This run uses the IHP SG13G2 PDK with a modified .lib file. The gates' delay, capacitance and power values were changed, so the results differ from those of the original IHP SG13G2. The other PDK files (.lef, .gds, wire RC) are unchanged.

`src/rtl/load_store_unit_pkg.sv`:
```
// Shared CPU definitions: opcode constants, LSU state encoding and the
// immediate sign-extension helper.
package cpu_defs;

  localparam logic [3:0] OP_CMP = 4'b1000;
  localparam logic [3:0] OP_LDR = 4'b1001;
  localparam logic [3:0] OP_STR = 4'b1010;

  localparam logic [1:0] S_IDLE = 2'd0;
  localparam logic [1:0] S_REQ  = 2'd1;
  localparam logic [1:0] S_WB   = 2'd2;
  localparam logic [1:0] S_DONE = 2'd3;

  function automatic logic [31:0] sext16(input logic [15:0] v);
    return {{16{v[15]}}, v};
  endfunction

endpackage

```
`src/rtl/load_store_unit_if.sv`:
```
// Data-memory port between the load/store unit (master) and memory (slave).
interface load_store_unit_if;

  logic        mem_req;
  logic        mem_we;
  logic [31:0] mem_addr;
  logic [31:0] mem_wdata;
  logic        mem_ack;
  logic [31:0] mem_rdata;

  modport master (
    output mem_req, mem_we, mem_addr, mem_wdata,
    input  mem_ack, mem_rdata
  );

  modport slave (
    input  mem_req, mem_we, mem_addr, mem_wdata,
    output mem_ack, mem_rdata
  );

endinterface

```
`src/rtl/load_store_unit_addr_gen.sv`:
```
// Effective address: base plus sign-extended 16-bit offset, with a word
// misalignment flag.
module lsu_addr_gen
  import cpu_defs::*;
(
  input  logic [31:0] i_base,
  input  logic [15:0] i_imm,
  output logic [31:0] o_addr,
  output logic        o_misaligned
);

  assign o_addr       = i_base + sext16(i_imm);
  assign o_misaligned = |o_addr[1:0];

endmodule

```
`src/rtl/load_store_unit.sv`:
```
// Load/store unit: runs one LDR/STR at a time as a req/ack memory transaction
// with timeout, and writes LDR results back to the register bank.
module load_store_unit
  import cpu_defs::*;
#(
  parameter int TIMEOUT_CYCLES = 255,
  parameter bit ALIGN_CHECK    = 1'b1
) (
  input  logic               clk,
  input  logic               reset_n,
  input  logic               start,
  input  logic [3:0]         OPCODE,
  input  logic [3:0]         dest_in,
  input  logic [31:0]        base,
  input  logic [31:0]        store_data,
  input  logic [15:0]        imm,
  output logic               busy,
  output logic               done,
  output logic               err,
  load_store_unit_if.master  mem,
  output logic [3:0]         dest,
  output logic [31:0]        ldr_data,
  output logic               REGBANK_ENABLE
);

  // Counter value seen in the last REQ cycle before giving up.
  localparam logic [7:0] TO_LAST = 8'(TIMEOUT_CYCLES - 1);

  logic [31:0] w_addr;
  logic        w_misaligned;
  logic        w_accept;
  logic        w_fault;

  logic [1:0]  r_state;
  logic [7:0]  r_cnt;
  logic        r_is_ldr;
  logic        r_we;
  logic [3:0]  r_dest_lat;
  logic [31:0] r_addr;
  logic [31:0] r_wdata;
  logic        r_err;
  logic [3:0]  r_dest;
  logic [31:0] r_ldr_data;

  lsu_addr_gen u_addr_gen (
    .i_base       (base),
    .i_imm        (imm),
    .o_addr       (w_addr),
    .o_misaligned (w_misaligned)
  );

  assign w_accept = start && (OPCODE == OP_LDR || OPCODE == OP_STR);
  assign w_fault  = ALIGN_CHECK && w_misaligned;

  always_ff @(posedge clk) begin
    if (!reset_n) begin
      r_state    <= S_IDLE;
      r_cnt      <= '0;
      r_is_ldr   <= 1'b0;
      r_we       <= 1'b0;
      r_dest_lat <= '0;
      r_addr     <= '0;
      r_wdata    <= '0;
      r_err      <= 1'b0;
      r_dest     <= '0;
      r_ldr_data <= '0;
    end else begin
      case (r_state)
        S_IDLE: begin
          if (w_accept) begin
            r_is_ldr   <= (OPCODE == OP_LDR);
            r_we       <= (OPCODE == OP_STR);
            r_dest_lat <= dest_in;
            r_addr     <= w_addr;
            r_wdata    <= store_data;
            r_cnt      <= '0;
            r_err      <= w_fault;
            r_state    <= w_fault ? S_DONE : S_REQ;
          end
        end
        S_REQ: begin
          // An ack in the final allowed cycle takes priority over the timeout.
          if (mem.mem_ack) begin
            if (r_is_ldr) begin
              r_ldr_data <= mem.mem_rdata;
              r_dest     <= r_dest_lat;
              r_state    <= S_WB;
            end else begin
              r_state <= S_DONE;
            end
          end else if (r_cnt == TO_LAST) begin
            r_err   <= 1'b1;
            r_state <= S_DONE;
          end else begin
            r_cnt <= r_cnt + 8'd1;
          end
        end
        S_WB:    r_state <= S_IDLE;
        S_DONE:  r_state <= S_IDLE;
        default: r_state <= S_IDLE;
      endcase
    end
  end

  assign mem.mem_req    = (r_state == S_REQ);
  assign mem.mem_we     = r_we;
  assign mem.mem_addr   = r_addr;
  assign mem.mem_wdata  = r_wdata;

  assign busy           = (r_state != S_IDLE);
  assign done           = (r_state == S_WB) || (r_state == S_DONE);
  assign REGBANK_ENABLE = (r_state == S_WB);
  assign err            = r_err;
  assign dest           = r_dest;
  assign ldr_data       = r_ldr_data;

endmodule

```
`src/flat_wrapper.sv`:
```
// flat-port wrapper written by rule: the top's interface ports become plain ports
module load_store_unit_flat import cpu_defs::*;
#(
  parameter int TIMEOUT_CYCLES = 255,
  parameter bit ALIGN_CHECK    = 1'b1
)
  (clk, reset_n, start, OPCODE, dest_in, base, store_data, imm, busy, done, err, dest, ldr_data, REGBANK_ENABLE, mem_mem_req, mem_mem_we, mem_mem_addr, mem_mem_wdata, mem_mem_ack, mem_mem_rdata);
  load_store_unit_if mem_i ();
  input  logic clk;
  input  logic reset_n;
  input  logic start;
  input  logic [3:0] OPCODE;
  input  logic [3:0] dest_in;
  input  logic [31:0] base;
  input  logic [31:0] store_data;
  input  logic [15:0] imm;
  output logic busy;
  output logic done;
  output logic err;
  output logic [3:0] dest;
  output logic [31:0] ldr_data;
  output logic REGBANK_ENABLE;
  output wire logic [$bits(mem_i.mem_req)-1:0] mem_mem_req;
  output wire logic [$bits(mem_i.mem_we)-1:0] mem_mem_we;
  output wire logic [$bits(mem_i.mem_addr)-1:0] mem_mem_addr;
  output wire logic [$bits(mem_i.mem_wdata)-1:0] mem_mem_wdata;
  input wire logic [$bits(mem_i.mem_ack)-1:0] mem_mem_ack;
  input wire logic [$bits(mem_i.mem_rdata)-1:0] mem_mem_rdata;
  assign mem_mem_req = mem_i.mem_req;
  assign mem_mem_we = mem_i.mem_we;
  assign mem_mem_addr = mem_i.mem_addr;
  assign mem_mem_wdata = mem_i.mem_wdata;
  assign mem_i.mem_ack = mem_mem_ack;
  assign mem_i.mem_rdata = mem_mem_rdata;
  load_store_unit #(.TIMEOUT_CYCLES(TIMEOUT_CYCLES), .ALIGN_CHECK(ALIGN_CHECK)) u_core (.clk(clk), .reset_n(reset_n), .start(start), .OPCODE(OPCODE), .dest_in(dest_in), .base(base), .store_data(store_data), .imm(imm), .busy(busy), .done(done), .err(err), .mem(mem_i), .dest(dest), .ldr_data(ldr_data), .REGBANK_ENABLE(REGBANK_ENABLE));
endmodule
```
`config.mk`:
```
export PLATFORM = ihp-sg13g2
export DESIGN_NAME = load_store_unit_flat
export DESIGN_NICKNAME = d
export VERILOG_FILES = /design/src/rtl/load_store_unit_pkg.sv /design/src/rtl/load_store_unit_if.sv /design/src/rtl/load_store_unit_addr_gen.sv /design/src/rtl/load_store_unit.sv /design/src/flat_wrapper.sv
export SDC_FILE = /design/constraint.sdc
export NUM_CORES = 1
export LEC_CHECK = 0
export BUFFER_PORTS_ARGS = -buffer_cell sg13g2_buf_2
export CAP_MARGIN = 20
export CORE_MARGIN = 20
export CORE_UTILIZATION = 52
export CTS_BUF_LIST = sg13g2_buf_8 sg13g2_buf_16
export CTS_CLUSTER_DIAMETER = 120
export DETAILED_ROUTE_END_ITERATION = 12
export LIB_FILES = /design/modified/sg13g2_stdcell_typ_1p20V_25C.lib
export PLACE_DENSITY = 0.92
export SYNTH_ARGS = -nofsm -noshare
export SYNTH_HDL_FRONTEND = slang
export SYNTH_SLANG_ARGS = --single-unit
export TNS_END_PERCENT = 5
```
`constraint.sdc`:
```
create_clock -name clk -period 1.4 [get_ports clk]
set_input_delay 0.14 -clock clk [delete_from_list [all_inputs] [get_ports clk]]
set_output_delay 0.14 -clock clk [all_outputs]
set_load 0.005 [all_outputs]
```
`ihp-sg13g2_excerpts/config.mk`:
```
# From ihp-sg13g2/config.mk (excerpt)
# The design's config.mk overrides what is set with ?=.
export DONT_USE_CELLS += \
sg13g2_lgcp_1 \
sg13g2_sighold \
sg13g2_slgcp_1 \
sg13g2_dfrbp_2
export MIN_ROUTING_LAYER    ?= Metal2
export MAX_ROUTING_LAYER    ?= Metal5
```
`ihp-sg13g2_excerpts/tech.lef`:
```
# From ihp-sg13g2/lef/sg13g2_tech.lef (excerpt)
LAYER Metal2
  TYPE ROUTING ;
  DIRECTION VERTICAL ;
  PITCH 0.48 ;
  WIDTH 0.20 ;
END Metal2
LAYER Metal3
  TYPE ROUTING ;
  DIRECTION HORIZONTAL ;
  PITCH 0.42 ;
  WIDTH 0.20 ;
END Metal3
LAYER Metal4
  TYPE ROUTING ;
  DIRECTION VERTICAL ;
  PITCH 0.48 ;
  WIDTH 0.20 ;
END Metal4
LAYER Metal5
  TYPE ROUTING ;
  DIRECTION HORIZONTAL ;
  PITCH 0.42 ;
  WIDTH 0.20 ;
END Metal5
# From ihp-sg13g2/lef/sg13g2_stdcell.lef (excerpt)
SITE CoreSite
  CLASS CORE ;
  SIZE 0.48 BY 3.78 ;
END CoreSite
```
`ihp-sg13g2_excerpts/setRC.tcl`:
```
# From ihp-sg13g2/setRC.tcl (excerpt)
# kohm/um and pF/um, for estimates until the routed wires are extracted.
set_layer_rc -layer Metal2 -resistance 2.53519E-03 -capacitance 1.69121E-04
set_layer_rc -layer Metal3 -resistance 1.54329E-03 -capacitance 1.82832E-04
set_layer_rc -layer Metal4 -resistance 6.31424E-04 -capacitance 1.66454E-04
set_layer_rc -layer Metal5 -resistance 6.84051E-04 -capacitance 8.57431E-05
set_wire_rc -signal -resistance 2.07259E-03 -capacitance 1.73072E-04
set_wire_rc -clock -resistance 2.48603E-03 -capacitance 1.44812E-04
```
`ihp-sg13g2_excerpts/modified/cells.lib`:
```
/* modified .lib (not the original values) */
/* Excerpt of the modified library that the flow read. It holds, for a selection of cell families,
   the type with the most total area after synthesis (run 1). Some cells of the worst setup path
   after layout (run 1) are included. Some of that path's arcs have their delay table, with only the
   index points near the path's slews and loads. The other tables are samples, cut to their first
   index points. Everything else is left out. */
/* /design/modified/sg13g2_stdcell_typ_1p20V_25C.lib (modified) */
library (sg13g2_stdcell_typ_1p20V_25C) {
  delay_model : table_lookup;
  capacitive_load_unit (1,pf);
  leakage_power_unit : "1pW";
  time_unit : "1ns";
  voltage_unit : "1V";
  nom_voltage : 1.2;
  power_lut_template (POWER_7x7ds1) {
    variable_1 : input_transition_time;
    variable_2 : total_output_net_capacitance;
  }
  lu_table_template (TIMING_DELAY_7x7ds1) {
    variable_1 : input_net_transition;
    variable_2 : total_output_net_capacitance;
  }
  power_lut_template (passive_POWER_7x1ds1) {
    variable_1 : input_transition_time;
  }
  cell (sg13g2_a21oi_1) {
    area : 9.072;
    cell_leakage_power : 275.89;
    pin (Y) {
      direction : "output";
      function : "!((A1*A2)+B1)";
      timing () {
        related_pin : "A1";
        timing_sense : negative_unate;
        timing_type : combinational;
        cell_rise (TIMING_DELAY_7x7ds1) {
          index_1 ("0.0186, 0.0966, 0.174, 0.3294");
          index_2 ("0.001, 0.0234, 0.039");
          values ( \
            "0.0258006, 0.0982867, 0.147805", \
            "0.0399563, 0.116139, 0.16589", \
            "0.0477051, 0.131149, 0.181533", \
            "0.0573326, 0.157618, 0.211308" \
          );
        }
      }
      internal_power () {
        related_pin : "B1";
        rise_power (POWER_7x7ds1) {
          index_1 ("0.0186, 0.0966");
          index_2 ("0.001, 0.0234, 0.039");
          values ( \
            "0.00242526, 0.00290915, 0.00286451", \
            "0.00236097, 0.00264001, 0.00269195" \
          );
        }
      }
    }
    pin (A1) {
      direction : "input";
      capacitance : 0.00289336;
    }
    pin (A2) {
      direction : "input";
      capacitance : 0.00292751;
    }
    pin (B1) {
      direction : "input";
      capacitance : 0.00276316;
    }
  }
  cell (sg13g2_and2_1) {
    area : 9.072;
    cell_leakage_power : 290.357;
    pin (X) {
      direction : "output";
      function : "(A*B)";
      timing () {
        related_pin : "A";
        timing_sense : positive_unate;
        timing_type : combinational;
        cell_rise (TIMING_DELAY_7x7ds1) {
          index_1 ("0.0186, 0.0966");
          index_2 ("0.001, 0.0234");
          values ( \
            "0.0417674, 0.0851017", \
            "0.0620469, 0.105994" \
          );
        }
      }
    }
    pin (A) {
      direction : "input";
      capacitance : 0.00233916;
    }
    pin (B) {
      direction : "input";
      capacitance : 0.00233323;
    }
  }
  cell (sg13g2_buf_1) {
    area : 7.2576;
    cell_leakage_power : 275.792;
    pin (X) {
      direction : "output";
      function : "A";
      timing () {
        related_pin : "A";
        timing_sense : positive_unate;
        timing_type : combinational;
        cell_rise (TIMING_DELAY_7x7ds1) {
          index_1 ("0.0186, 0.0966, 0.174, 0.3294");
          index_2 ("0.0234, 0.039, 0.0648");
          values ( \
            "0.0830268, 0.114402, 0.16619", \
            "0.107444, 0.13887, 0.190577", \
            "0.122961, 0.154327, 0.206121", \
            "0.145947, 0.177254, 0.228814" \
          );
        }
      }
    }
    pin (A) {
      direction : "input";
      capacitance : 0.0024671;
    }
  }
  cell (sg13g2_dfrbpq_1) {
    area : 48.9888;
    cell_leakage_power : 673.881;
    pin (Q) {
      direction : "output";
      function : "IQ";
      timing () {
        related_pin : "CLK";
        timing_sense : non_unate;
        timing_type : rising_edge;
        cell_rise (TIMING_DELAY_7x7ds1) {
          index_1 ("0.0186, 0.0966");
          index_2 ("0.001, 0.0234");
          values ( \
            "0.0984766, 0.13958", \
            "0.122146, 0.163612" \
          );
        }
      }
    }
    pin (CLK) {
      direction : "input";
      capacitance : 0.00288047;
      internal_power () {
        rise_power (passive_POWER_7x1ds1) {
          index_1 ("0.0186, 0.0966");
          values ( \
            "0.00894791, 0.00863501" \
          );
        }
      }
    }
    pin (D) {
      direction : "input";
      capacitance : 0.0014764;
    }
    pin (RESET_B) {
      direction : "input";
      capacitance : 0.00529013;
    }
    ff (IQ,IQN) {
      clear : "RESET_B'";
      clocked_on : "CLK";
      next_state : "D";
    }
  }
  cell (sg13g2_inv_1) {
    area : 5.4432;
    cell_leakage_power : 121.596;
    pin (Y) {
      direction : "output";
      function : "!(A)";
      timing () {
        related_pin : "A";
        timing_sense : negative_unate;
        timing_type : combinational;
        cell_rise (TIMING_DELAY_7x7ds1) {
          index_1 ("0.0186, 0.0966, 0.174");
          index_2 ("0.001, 0.0234");
          values ( \
            "0.0121332, 0.0500892", \
            "0.0235017, 0.0751536", \
            "0.029181, 0.0950077" \
          );
        }
      }
    }
    pin (A) {
      direction : "input";
      capacitance : 0.0031542;
    }
  }
  cell (sg13g2_mux2_1) {
    area : 18.144;
    cell_leakage_power : 423.703;
    pin (X) {
      direction : "output";
      function : "(!S*A0)+(S*A1)";
      timing () {
        related_pin : "A0";
        timing_sense : positive_unate;
        timing_type : combinational;
        cell_rise (TIMING_DELAY_7x7ds1) {
          index_1 ("0.0186, 0.0966");
          index_2 ("0.001, 0.0234");
          values ( \
            "0.0458799, 0.0868911", \
            "0.0665036, 0.107708" \
          );
        }
      }
    }
    pin (A0) {
      direction : "input";
      capacitance : 0.00322544;
    }
    pin (A1) {
      direction : "input";
      capacitance : 0.00334615;
    }
    pin (S) {
      direction : "input";
      capacitance : 0.00585836;
    }
  }
  cell (sg13g2_nand2_1) {
    area : 7.2576;
    cell_leakage_power : 132.43;
    pin (Y) {
      direction : "output";
      function : "!(A*B)";
      timing () {
        related_pin : "A";
        timing_sense : negative_unate;
        timing_type : combinational;
        cell_fall (TIMING_DELAY_7x7ds1) {
          index_1 ("0.0186, 0.0966");
          index_2 ("0.0234, 0.039, 0.0648, 0.108");
          values ( \
            "0.101796, 0.154064, 0.240367, 0.384915", \
            "0.135791, 0.188745, 0.275179, 0.419779" \
          );
        }
      }
      internal_power () {
        related_pin : "B";
        rise_power (POWER_7x7ds1) {
          index_1 ("0.0186, 0.0966, 0.174");
          index_2 ("0.001, 0.0234");
          values ( \
            "0.00232096, 0.00249651", \
            "0.00213945, 0.00233454", \
            "0.00227787, 0.00226116" \
          );
        }
      }
    }
    pin (A) {
      direction : "input";
      capacitance : 0.00251076;
    }
    pin (B) {
      direction : "input";
      capacitance : 0.00259096;
    }
  }
  cell (sg13g2_nor2_1) {
    area : 7.2576;
    cell_leakage_power : 108.63;
    pin (Y) {
      direction : "output";
      function : "!(A+B)";
      timing () {
        related_pin : "B";
        timing_sense : negative_unate;
        timing_type : combinational;
        cell_rise (TIMING_DELAY_7x7ds1) {
          index_1 ("0.174, 0.3294");
          index_2 ("0.001, 0.0234, 0.039");
          values ( \
            "0.0551259, 0.18443, 0.255785", \
            "0.0682785, 0.229995, 0.308727" \
          );
        }
      }
    }
    pin (A) {
      direction : "input";
      capacitance : 0.00346638;
    }
    pin (B) {
      direction : "input";
      capacitance : 0.00332773;
    }
  }
  cell (sg13g2_o21ai_1) {
    area : 9.072;
    cell_leakage_power : 172.23;
    pin (Y) {
      direction : "output";
      function : "!((A1+A2)*B1)";
      timing () {
        related_pin : "A1";
        timing_sense : negative_unate;
        timing_type : combinational;
        cell_rise (TIMING_DELAY_7x7ds1) {
          index_1 ("0.0186, 0.0966");
          index_2 ("0.001, 0.0234, 0.039");
          values ( \
            "0.062831, 0.210209, 0.311125", \
            "0.0896274, 0.24067, 0.341852" \
          );
        }
      }
    }
    pin (A1) {
      direction : "input";
      capacitance : 0.00323669;
    }
    pin (A2) {
      direction : "input";
      capacitance : 0.00320698;
    }
    pin (B1) {
      direction : "input";
      capacitance : 0.00308124;
    }
  }
  cell (sg13g2_or3_1) {
    area : 12.7008;
    cell_leakage_power : 232.873;
    pin (X) {
      direction : "output";
      function : "(A+B+C)";
      timing () {
        related_pin : "A";
        timing_sense : positive_unate;
        timing_type : combinational;
        cell_rise (TIMING_DELAY_7x7ds1) {
          index_1 ("0.0186, 0.0966, 0.174");
          index_2 ("0.001, 0.0234, 0.039");
          values ( \
            "0.0516451, 0.105758, 0.140726", \
            "0.0843536, 0.138782, 0.173718", \
            "0.106591, 0.161893, 0.196798" \
          );
        }
      }
    }
    pin (A) {
      direction : "input";
      capacitance : 0.00223104;
    }
    pin (B) {
      direction : "input";
      capacitance : 0.00217376;
    }
    pin (C) {
      direction : "input";
      capacitance : 0.00206665;
    }
  }
  cell (sg13g2_tiehi) {
    area : 7.2576;
    cell_leakage_power : 145.165;
    pin (L_HI) {
      direction : "output";
      function : "1";
    }
  }
  cell (sg13g2_xnor2_1) {
    area : 14.5152;
    cell_leakage_power : 268.778;
    pin (Y) {
      direction : "output";
      function : "!(A^B)";
      timing () {
        related_pin : "A";
        timing_sense : non_unate;
        timing_type : combinational;
        cell_rise (TIMING_DELAY_7x7ds1) {
          index_1 ("0.0186, 0.0966");
          index_2 ("0.001, 0.0234");
          values ( \
            "0.0315497, 0.108121", \
            "0.0475239, 0.126778" \
          );
        }
      }
    }
    pin (A) {
      direction : "input";
      capacitance : 0.00680237;
    }
    pin (B) {
      direction : "input";
      capacitance : 0.00615686;
    }
  }
}
```
The following results are with the modified .lib, not the original.
* Word-level counts from Yosys, hierarchy flattened
Cells that the tools add are included.
** Word-level totals
- Logic and storage cells :: 50
- Register bits :: 117
- Output and inout bits :: 106
** Cells by class
- Mux-type cells :: 14
- Reductions and logical operators :: 13
- Eq/ne operators :: 11
- Add/subtract/negate cells :: 2
** Operators with widths (count)
- 32-bit adder :: 1
- 8-bit 2-to-1 mux :: 3
- 8-bit one-hot mux with 2 select lines :: 1
- 8-bit by 1-bit adder with 8-bit output (second input constant) :: 1
- 4-bit == test (second input constant) :: 2
- 8-bit == test (second input constant) :: 1
- 2-bit 2-to-1 mux :: 4
- 4-bit AND reduction :: 2
- 2-bit one-hot mux with 3 select lines :: 1
- 2-bit == test (second input constant) :: 2
- 1-bit 2-to-1 mux :: 4
- 2-bit by 1-bit != test with 1-bit output (second input constant) :: 2
- 2-bit != test (second input constant) :: 2
- 2-bit AND reduction :: 2
- 2-bit nonzero test :: 2
- 2-bit OR reduction :: 2
- 3-bit by 1-bit != test with 1-bit output (second input constant) :: 1
- 3-bit AND reduction :: 1
- 2-bit by 1-bit == test with 1-bit output (second input constant) :: 1
- 2-bit zero test :: 1
- 1-bit logical OR :: 2
- 1-bit one-hot mux with 2 select lines :: 1
- 1-bit logical AND :: 1

* Logic depth before layout (Yosys ltp)
Gate-level depths: netlist (run 1).
- Depth after elaboration :: 5
- Depth in mapped cells :: 13
- Depth with buffers taken out :: 9

* Cells and area by module
Synthesis (run 1) repeated with hierarchy kept, for this count alone.
** Second synthesis, totals
- Cell total of the unflattened synthesis :: 770
- Area total of the unflattened synthesis :: 12051.1 um2
** By module, submodules not included
- load_store_unit :: cells each 545, times used 1, seq. area each 5731.7 um2, area an instance 9516.5 um2
- lsu_addr_gen :: cells each 225, times used 1, seq. area each 0.0 um2, area an instance 2534.6 um2

* Worst setup path before layout (run 1)
OpenSTA, ideal clock, no wires.
- Path type :: in2reg
- Start :: input port imm[0]
- End :: register u_core.r_addr[25], in the netlist u_core.mem.mem_addr[25]
- Cell stages on the path :: 13
- Arrival :: 0.953 ns
- Setup slack :: 0.368 ns
- Buffers on the path :: 4
- Required time :: 1.320 ns
- Path through :: and2_1 buf_4 a21o_1 a221oi_1 buf_2 a22oi_1 buf_4 a221oi_1 buf_4 nand3_1 mux2_1 xor2_1 o21ai_1
** On the way
- Cells in the longest elaborated chain, start to end :: 1
** RTL lines
- from (decl) :: RTL line flat_wrapper.sv:16 : input logic [15:0] imm;
- 32-bit adder :: RTL line load_store_unit_addr_gen.sv:12 : assign o_addr = i_base + sext16(i_imm);
- to (signal assigned) :: RTL line load_store_unit.sv:74 : r_addr <= w_addr;
- to (decl) :: RTL line load_store_unit.sv:39 : logic [31:0] r_addr;
Every way passes these cells.
A chain may end at the register's enable or synchronous reset.

* Worst setup path after layout (run 1)
- Start :: register u_core.r_is_ldr
- End :: register u_core.r_ldr_data[17], in the netlist u_core.ldr_data[17]
** On the way
- Cells in the longest elaborated chain, start to end :: 1
** RTL lines
- from (decl) :: RTL line load_store_unit.sv:36 : logic r_is_ldr;
- from (signal assigned) :: RTL line load_store_unit.sv:71 : r_is_ldr <= (OPCODE == OP_LDR);
- 3-bit AND reduction (no source line)
- to (signal assigned) :: RTL line load_store_unit.sv:85 : r_ldr_data <= mem.mem_rdata;
- to (decl) :: RTL line load_store_unit.sv:43 : logic [31:0] r_ldr_data;
Every way passes these cells.

* Cells and area after synthesis (run 1), for the excerpt's cell types
** Cells by type
- dfrbpq_1 :: count 117, area of all instances 5731.7 um2
- nand2_1 :: count 158, area of all instances 1146.7 um2
- a21oi_1 :: count 112, area of all instances 1016.1 um2
- o21ai_1 :: count 76, area of all instances 689.5 um2
- xnor2_1 :: count 38, area of all instances 551.6 um2
- nor2_1 :: count 56, area of all instances 406.4 um2
- buf_1 :: count 45, area of all instances 326.6 um2
- inv_1 :: count 20, area of all instances 108.9 um2
- and2_1 :: count 11, area of all instances 99.8 um2
- or3_1 :: count 6, area of all instances 76.2 um2
- mux2_1 :: count 3, area of all instances 54.4 um2
- tiehi :: count 1, area of all instances 7.3 um2
- other types (20) :: count 122, area of all instances 1435.0 um2
- all cells :: count 765, area of all instances 11650.0 um2

* Cell delays on the worst setup path of the routed design (run 1)
With extracted wires. A load is pins plus wire; the timer also models wire resistance, so a delay can differ from the table's value at that load.
** Start of the path
- Path type :: reg2reg
- Launch clock arrival :: 0.2531 ns
** Arc by arc
- dfrbpq_1 :: timing arc CLK to Q, edges rise to rise, input wire delay 0.0000 ns, slew at the input 0.0152 ns, load 0.0097 pF, cell delay 0.1133 ns, arrival at the output 0.3664 ns
- nand2_1 :: timing arc A to Y, edges rise to fall, input wire delay 0.0001 ns, slew at the input 0.0308 ns, load 0.0503 pF, cell delay 0.1962 ns, arrival at the output 0.5627 ns
- nor2_1 :: timing arc B to Y, edges fall to rise, input wire delay 0.0006 ns, slew at the input 0.2358 ns, load 0.0308 pF, cell delay 0.2379 ns, arrival at the output 0.8012 ns
- buf_1 :: timing arc A to X, edges rise to rise, input wire delay 0.0002 ns, slew at the input 0.2219 ns, load 0.0332 pF, cell delay 0.1495 ns, arrival at the output 0.9509 ns
- buf_1 :: timing arc A to X, edges rise to rise, input wire delay 0.0004 ns, slew at the input 0.1021 ns, load 0.0433 pF, cell delay 0.1481 ns, arrival at the output 1.0994 ns
- nand2_1 :: timing arc B to Y, edges rise to fall, input wire delay 0.0008 ns, slew at the input 0.1307 ns, load 0.0190 pF, cell delay 0.1280 ns, arrival at the output 1.2282 ns
- a21oi_1 :: timing arc A1 to Y, edges fall to rise, input wire delay 0.0005 ns, slew at the input 0.1050 ns, load 0.0187 pF, cell delay 0.1015 ns, arrival at the output 1.3303 ns
** End of the path
- Arrival :: 1.3308 ns
- Required time :: 1.5734 ns
- Setup slack :: 0.2426 ns

The following results are with the modified .lib, not the original.
==> results of run 1 <==
## critical path, cell delays in order (launching register included)
cell	delay [ps]
dfrbpq_1	110
nand2_1	200
nor2_1	240
buf_1	150
buf_1	150
nand2_1	130
a21oi_1	100
## metal layers
metal / track usage [%] / up-vias / part of all wire [%]
Metal4: 1.60 / 26 / 9.4
Metal3: 18.4 / 451 / 39
Metal2: 35.8 / 3412 / 51
Metal1: - / 3516 / -
Metal5: 0.0194 / - / 0.30
## cell families (layout without fill, tap and decap cells)
group	count (synthesis)	count (layout)	share of synthesized area, %
AO/OA/AOI/OAI	212	212	17.3
XOR/XNOR	52	52	6.48
buffers and inverters	73	426	4.64
flip-flops	117	117	49.2
multiplexers	3	3	0.467
other	1	117	0.0623
AND/OR/NAND/NOR	307	307	21.8
## synthesized netlist by cell type, types with 4 or more instances
library cell / count
a21oi_1: 112
dfrbpq_1: 117
and4_1: 4
xnor2_1: 38
nand2_1: 158
a21o_1: 7
nand3_1: 14
nand2b_1: 7
and3_1: 7
nor2_1: 56
nor3_1: 11
o21ai_1: 76
nor4_1: 7
buf_4: 6
or3_1: 6
and2_1: 11
inv_1: 20
a221oi_1: 11
a22oi_1: 6
xor2_1: 14
nand4_1: 9
nor2b_1: 6
buf_1: 45
## final timing paths
kind / endpoint / slack [ps]
max: u_core.ldr_data[17] / 240
min reg2reg: u_core.mem.mem_addr[9] / 180
min: u_core.ldr_data[23] / 10
max reg2reg: u_core.ldr_data[17] / 240
## registers in the layout (all words and copies together) (netlist names)
signal                cells
u_core.r_state            2
u_core.r_is_ldr           1
u_core.mem.mem_we         1
u_core.r_dest_lat         4
u_core.ldr_data          32
u_core.err                1
u_core.mem.mem_addr      32
u_core.mem.mem_wdata     32
u_core.r_cnt              8
u_core.dest               4
## power groups by stage
stage,Clock [mW],Sequential (mW),Combinational [mW]
floorplan,0,3.77,0.340
global placement,0,3.78,0.560
detailed placement,0,3.78,0.573
CTS,3.60,3.76,0.654
global route,3.84,3.76,0.757
finish,3.65,3.76,0.691
## metrics by stage
step | cells | utilization [%] | cell area, sq um | hold WS [ps] | setup slack (ps)
finish | 1234 | 79.7 | 17100 | 12.6 | 243
global route | 1234 | 79.7 | 17100 | 2.79 | 205
CTS | 1233 | 79.7 | 17100 | 1.43 | 355
detailed placement | 1114 | 67.9 | 14600 | 176 | 146
global placement | 1114 | 67.9 | 14600 | 170 | 192
floorplan | 881 | - | 12500 | 166 | 368
## area by class of cell
class / instances / area, sq um
Timing Repair Buffer: 346 / 3470
Multi-Input combinational cell: 574 / 5370
Sequential cell: 117 / 5730
Inverter: 20 / 109
Tie cell: 117 / 849
Clock buffer: 49 / 1500
Fill cell: 849 / 4350
Clock inverter: 11 / 59.9
## repair_timing
| action | in CTS | in global routing |
|---|---|---|
| hold buffers | 59 | 1 |
| hold endpoints to repair | 59 | 1 |
| gates resized for setup | 0 | 0 |
==> impl_metrics.json, run 1 <==
{
  "run_status": "finished, violations left",
  "violations": "max-fanout violations",
  "routed_via_density": 6.00,
  "setup_viol": 0,
  "cap_violations": 0,
  "syn-instance-count": 765,
  "worst_pin_slew_ps": 290,
  "cts_root_buffer": "buf_8",
  "cts_htree_levels": 5,
  "dp_hpwl_um": 23800,
  "finalCritPeriodShare_pct": 82.7,
  "fp.dieW_um": 190,
  "most-common-layout-cells": "buf_2, nand2_1, dfrbpq_1, tiehi, a21oi_1",
  "via_count": 7405,
  "grt_remaining_overflow": 0,
  "synth_flop_cell": "dfrbpq_1",
  "p_int_mw": 6.14,
  "cts.path.max_buffers": 3,
  "finalPower_mw": 8.10,
  "grt_pass1_vias": 7246,
  "num-nets-final": 1349,
  "end_kind": "flop",
  "die_y_um": 190,
  "rr_worst_depth": 6,
  "drtPass1Iterations": 6,
  "hold_viol_final": 0,
  "max_freq_ghz": 0.864,
  "grt_usage_pct": 13.4,
  "synth_top_area_share_pct": 49.2,
  "post-cts-setup-buffer-count": 0,
  "power_leakage_nw": 926,
  "synth_seq_cells": 117,
  "cts_tree": "done",
  "synthTopCellsByArea": "dfrbpq_1, nand2_1, a21oi_1",
  "hold_path.startpoint": "mem_mem_rdata[23]",
  "syn_area_sq_um": 11700,
  "slew_headroom_pct": 88.4,
  "critPathRequiredTime_ps": 1570,
  "grt_pass1_wl_um": 54000,
  "ys_types": 32,
  "fin_crit_ps": 1160,
  "path_class": "flop to flop",
  "finalMaxSlewViolations": 0,
  "wl_metal3_um": 14600,
  "crit_arrival_ps": 1330,
  "ys_seq_area_share_pct": 49.2,
  "p_per_area_nw_per_um2": 474,
  "clkPwrFrac_pct": 45.1,
  "cts.clk_slew.worst_paths_ps": 20,
  "start_util_pct": 54.3,
  "yosys.area.top_type": "dfrbpq_1",
  "routedWlPerCell_um": 30.3,
  "drv_fanout": 1,
  "antenna_found_initial": 0,
  "p_sw_mw": 1.96,
  "num_io_pins": 230,
  "seq_power_share_pct": 46.4,
  "r2r-start": "u_core.r_is_ldr",
  "whs_path_depth": 3,
  "syn_area_per_cell_sq_um": 15.2,
  "cp-startpoint": "u_core.r_is_ldr",
  "grt_start_max_net_pins": 17,
  "peakVddDrop_v": 0.0101,
  "routabilityCongestion": 0.601,
  "rsz0062_at_grt": "no",
  "startpoint_type": "flop",
  "wl_metal2_um": 19100,
  "routed_wl_um": 37300,
  "tns_ps": 0,
  "skew_ps": 8.57,
  "path_max_fanout": 8,
  "hold_path_class": "input pin to flop",
  "power.share.switching_pct": 24.2,
  "core_sq_um": 21400,
  "final_common_cell": "buf_2",
  "clk_latency_ps": 260,
  "clock-sinks": 117,
  "route.detailed.drc": 0,
  "tap_cells": 0,
  "drtIter0Drc": 753,
  "drive_above_1_share_pct": 22.9,
  "dr_wl_metal4_um": 3520,
  "die_area_sq_um": 36000,
  "io_buffers": 229,
  "p_comb_share_pct": 8.5,
  "yosys_warnings": 1,
  "area_growth_pct": 46.8,
  "n_antenna_cell": 0,
  "numCtsBuffers": 49,
  "ant_nets": 0,
  "rows": 38
}
Power figures use the tool's default switching activity.
==> inputs of run 2 (changes only) <==
- CORE_UTILIZATION: 52 -> 47
- PLACE_DENSITY: 0.92 -> 0.88
- clock period: 1.4 -> 1 ns (I/O delays scaled with it)
The following results are with the modified .lib, not the original.
==> impl_metrics.json, run 2 (synthesis results as in run 1) <==
{
  "run_status": "finished, violations left",
  "violations": "max-fanout violations",
  "setup_viol": 0,
  "end_kind": "flop",
  "p_per_area_nw_per_um2": 632,
  "grt_pass1_vias": 7393,
  "routedWlPerCell_um": 27.4,
  "worstHoldEndpoint": "u_core.mem.mem_we",
  "rows": 40,
  "cap_violations": 0,
  "routed_via_density": 5.83,
  "dr_wl_metal4_um": 3130,
  "drtPass1Iterations": 5,
  "power_leakage_nw": 1190,
  "finalCritPeriodShare_pct": 98.5,
  "finalPower_mw": 11.3,
  "clk_latency_ps": 260,
  "grt_usage_pct": 12.2,
  "route.detailed.drc": 0,
  "antenna_found_initial": 0,
  "path_class": "input pin to flop",
  "core_sq_um": 23700,
  "num_io_pins": 230,
  "start_util_pct": 49.1,
  "final_common_cell": "buf_2",
  "cts.clk_slew.worst_paths_ps": 20,
  "cts.path.max_buffers": 3,
  "numCtsBuffers": 49,
  "io_buffers": 229,
  "fp.dieW_um": 197,
  "rr_worst_depth": 6,
  "dp_hpwl_um": 24900,
  "wl_metal2_um": 18800,
  "routabilityCongestion": 0.616,
  "startpoint_type": "input pin",
  "skew_ps": 6.71,
  "dp_cells": 1193,
  "cts_htree_levels": 5,
  "grt_remaining_overflow": 0,
  "via_count": 7733,
  "drv_fanout": 1,
  "max_freq_ghz": 1.02,
  "rsz0062_at_grt": "yes",
  "tap_cells": 0,
  "reg2reg_slack_ps": 110,
  "fin_crit_ps": 985,
  "grt_start_max_net_pins": 17,
  "n_antenna_cell": 0,
  "num-nets-final": 1441,
  "hold_viol_final": 0,
  "critPathRequiredTime_ps": 1170,
  "timing.rr.end": "u_core.ldr_data[21]",
  "clock-sinks": 117,
  "cts_root_buffer": "buf_8",
  "path_max_fanout": 4,
  "stdcell_count": 1326,
  "hold_path.startpoint": "reset_n",
  "peakVddDrop_v": 0.0115,
  "grt_pass1_wl_um": 53700,
  "ant_nets": 0,
  "cts_tree": "done",
  "final_util_pct": 75.5,
  "hold_path_class": "input pin to flop",
  "die_area_sq_um": 39000,
  "finalMaxSlewViolations": 0,
  "slew_headroom_pct": 90.2,
  "wl_metal3_um": 14300,
  "drtIter0Drc": 642,
  "die_y_um": 197,
  "area_growth_pct": 53.8,
  "tns_ps": 0,
  "whs_path_depth": 3,
  "r2r-start": "u_core.r_state[1]",
  "routed_wl_um": 36300,
  "most-common-layout-cells": "buf_2, nand2_1, buf_1, dfrbpq_1, tiehi",
  "worst_pin_slew_ps": 246,
  "drive_above_1_share_pct": 22.6,
  "crit_arrival_ps": 1150
}
run 2: what timing repair did:
action	4_1_cts	5_1_grt
setup endpoints to repair	0	4
setup buffers	0	0
hold buffers	73	0
resized for setup	0	1
hold endpoints to repair	73	0
run 2: cell type report:
type	count	area [sq um]
Clock buffer	49	1500
Inverter	20	109
Fill cell	978	5810
Tie cell	117	849
Clock inverter	11	59.9
Timing Repair Buffer	438	4290
Sequential cell	117	5730
Multi-Input combinational cell	574	5370
run 2: report_power, final:
group / total (mW) / switching (mW) / internal [mW]
sequential: 5.26 / 0.0308 / 5.23
combinational: 1.04 / 0.622 / 0.421
clock: 5.01 / 2.02 / 3.00
total: 11.3 / 2.67 / 8.65
run 2: how the worst max path moves through the flow:
stage	start	endpoint	slack, ps
2_1_floorplan	imm[0]	u_core.mem.mem_addr[25]	8
3_3_place_gp	base[10]	u_core.mem.mem_addr[20]	-40
6_report	base[20]	u_core.mem.mem_addr[30]	20
3_5_place_dp	base[10]	u_core.mem.mem_addr[22]	-90
5_1_grt	base[20]	u_core.mem.mem_addr[30]	-10
4_1_cts	base[20]	u_core.mem.mem_addr[30]	40
run 2: metal layers:
layer   track usage (%)  share of wire, %  up-vias
Metal4             1.30               8.6       10
Metal2             32.8                52     3576
Metal1                -                 -     3702
Metal5                0             0.074        -
Metal3             16.7                39      445
run 2: metrics by stage:
stage	area, sq um	setup slack (ps)	hold WS, ps
2_1_floorplan	12500	7.61	164
3_3_place_gp	15200	-36.3	168
3_5_place_dp	15200	-85.4	175
4_1_cts	17900	44.9	0.620
5_1_grt	17900	-9.79	2.76
6_report	17900	15.3	11.7
run 2: worst max-delay path, stage by stage:
cell and delay [ps]:
dlygate4sd3_1 250, buf_2 60, and3_1 70, and2_1 60, and2_1 70, and3_1 90
and3_1 100, nand4_1 90, mux2_1 90, xnor2_1 70, o21ai_1 90
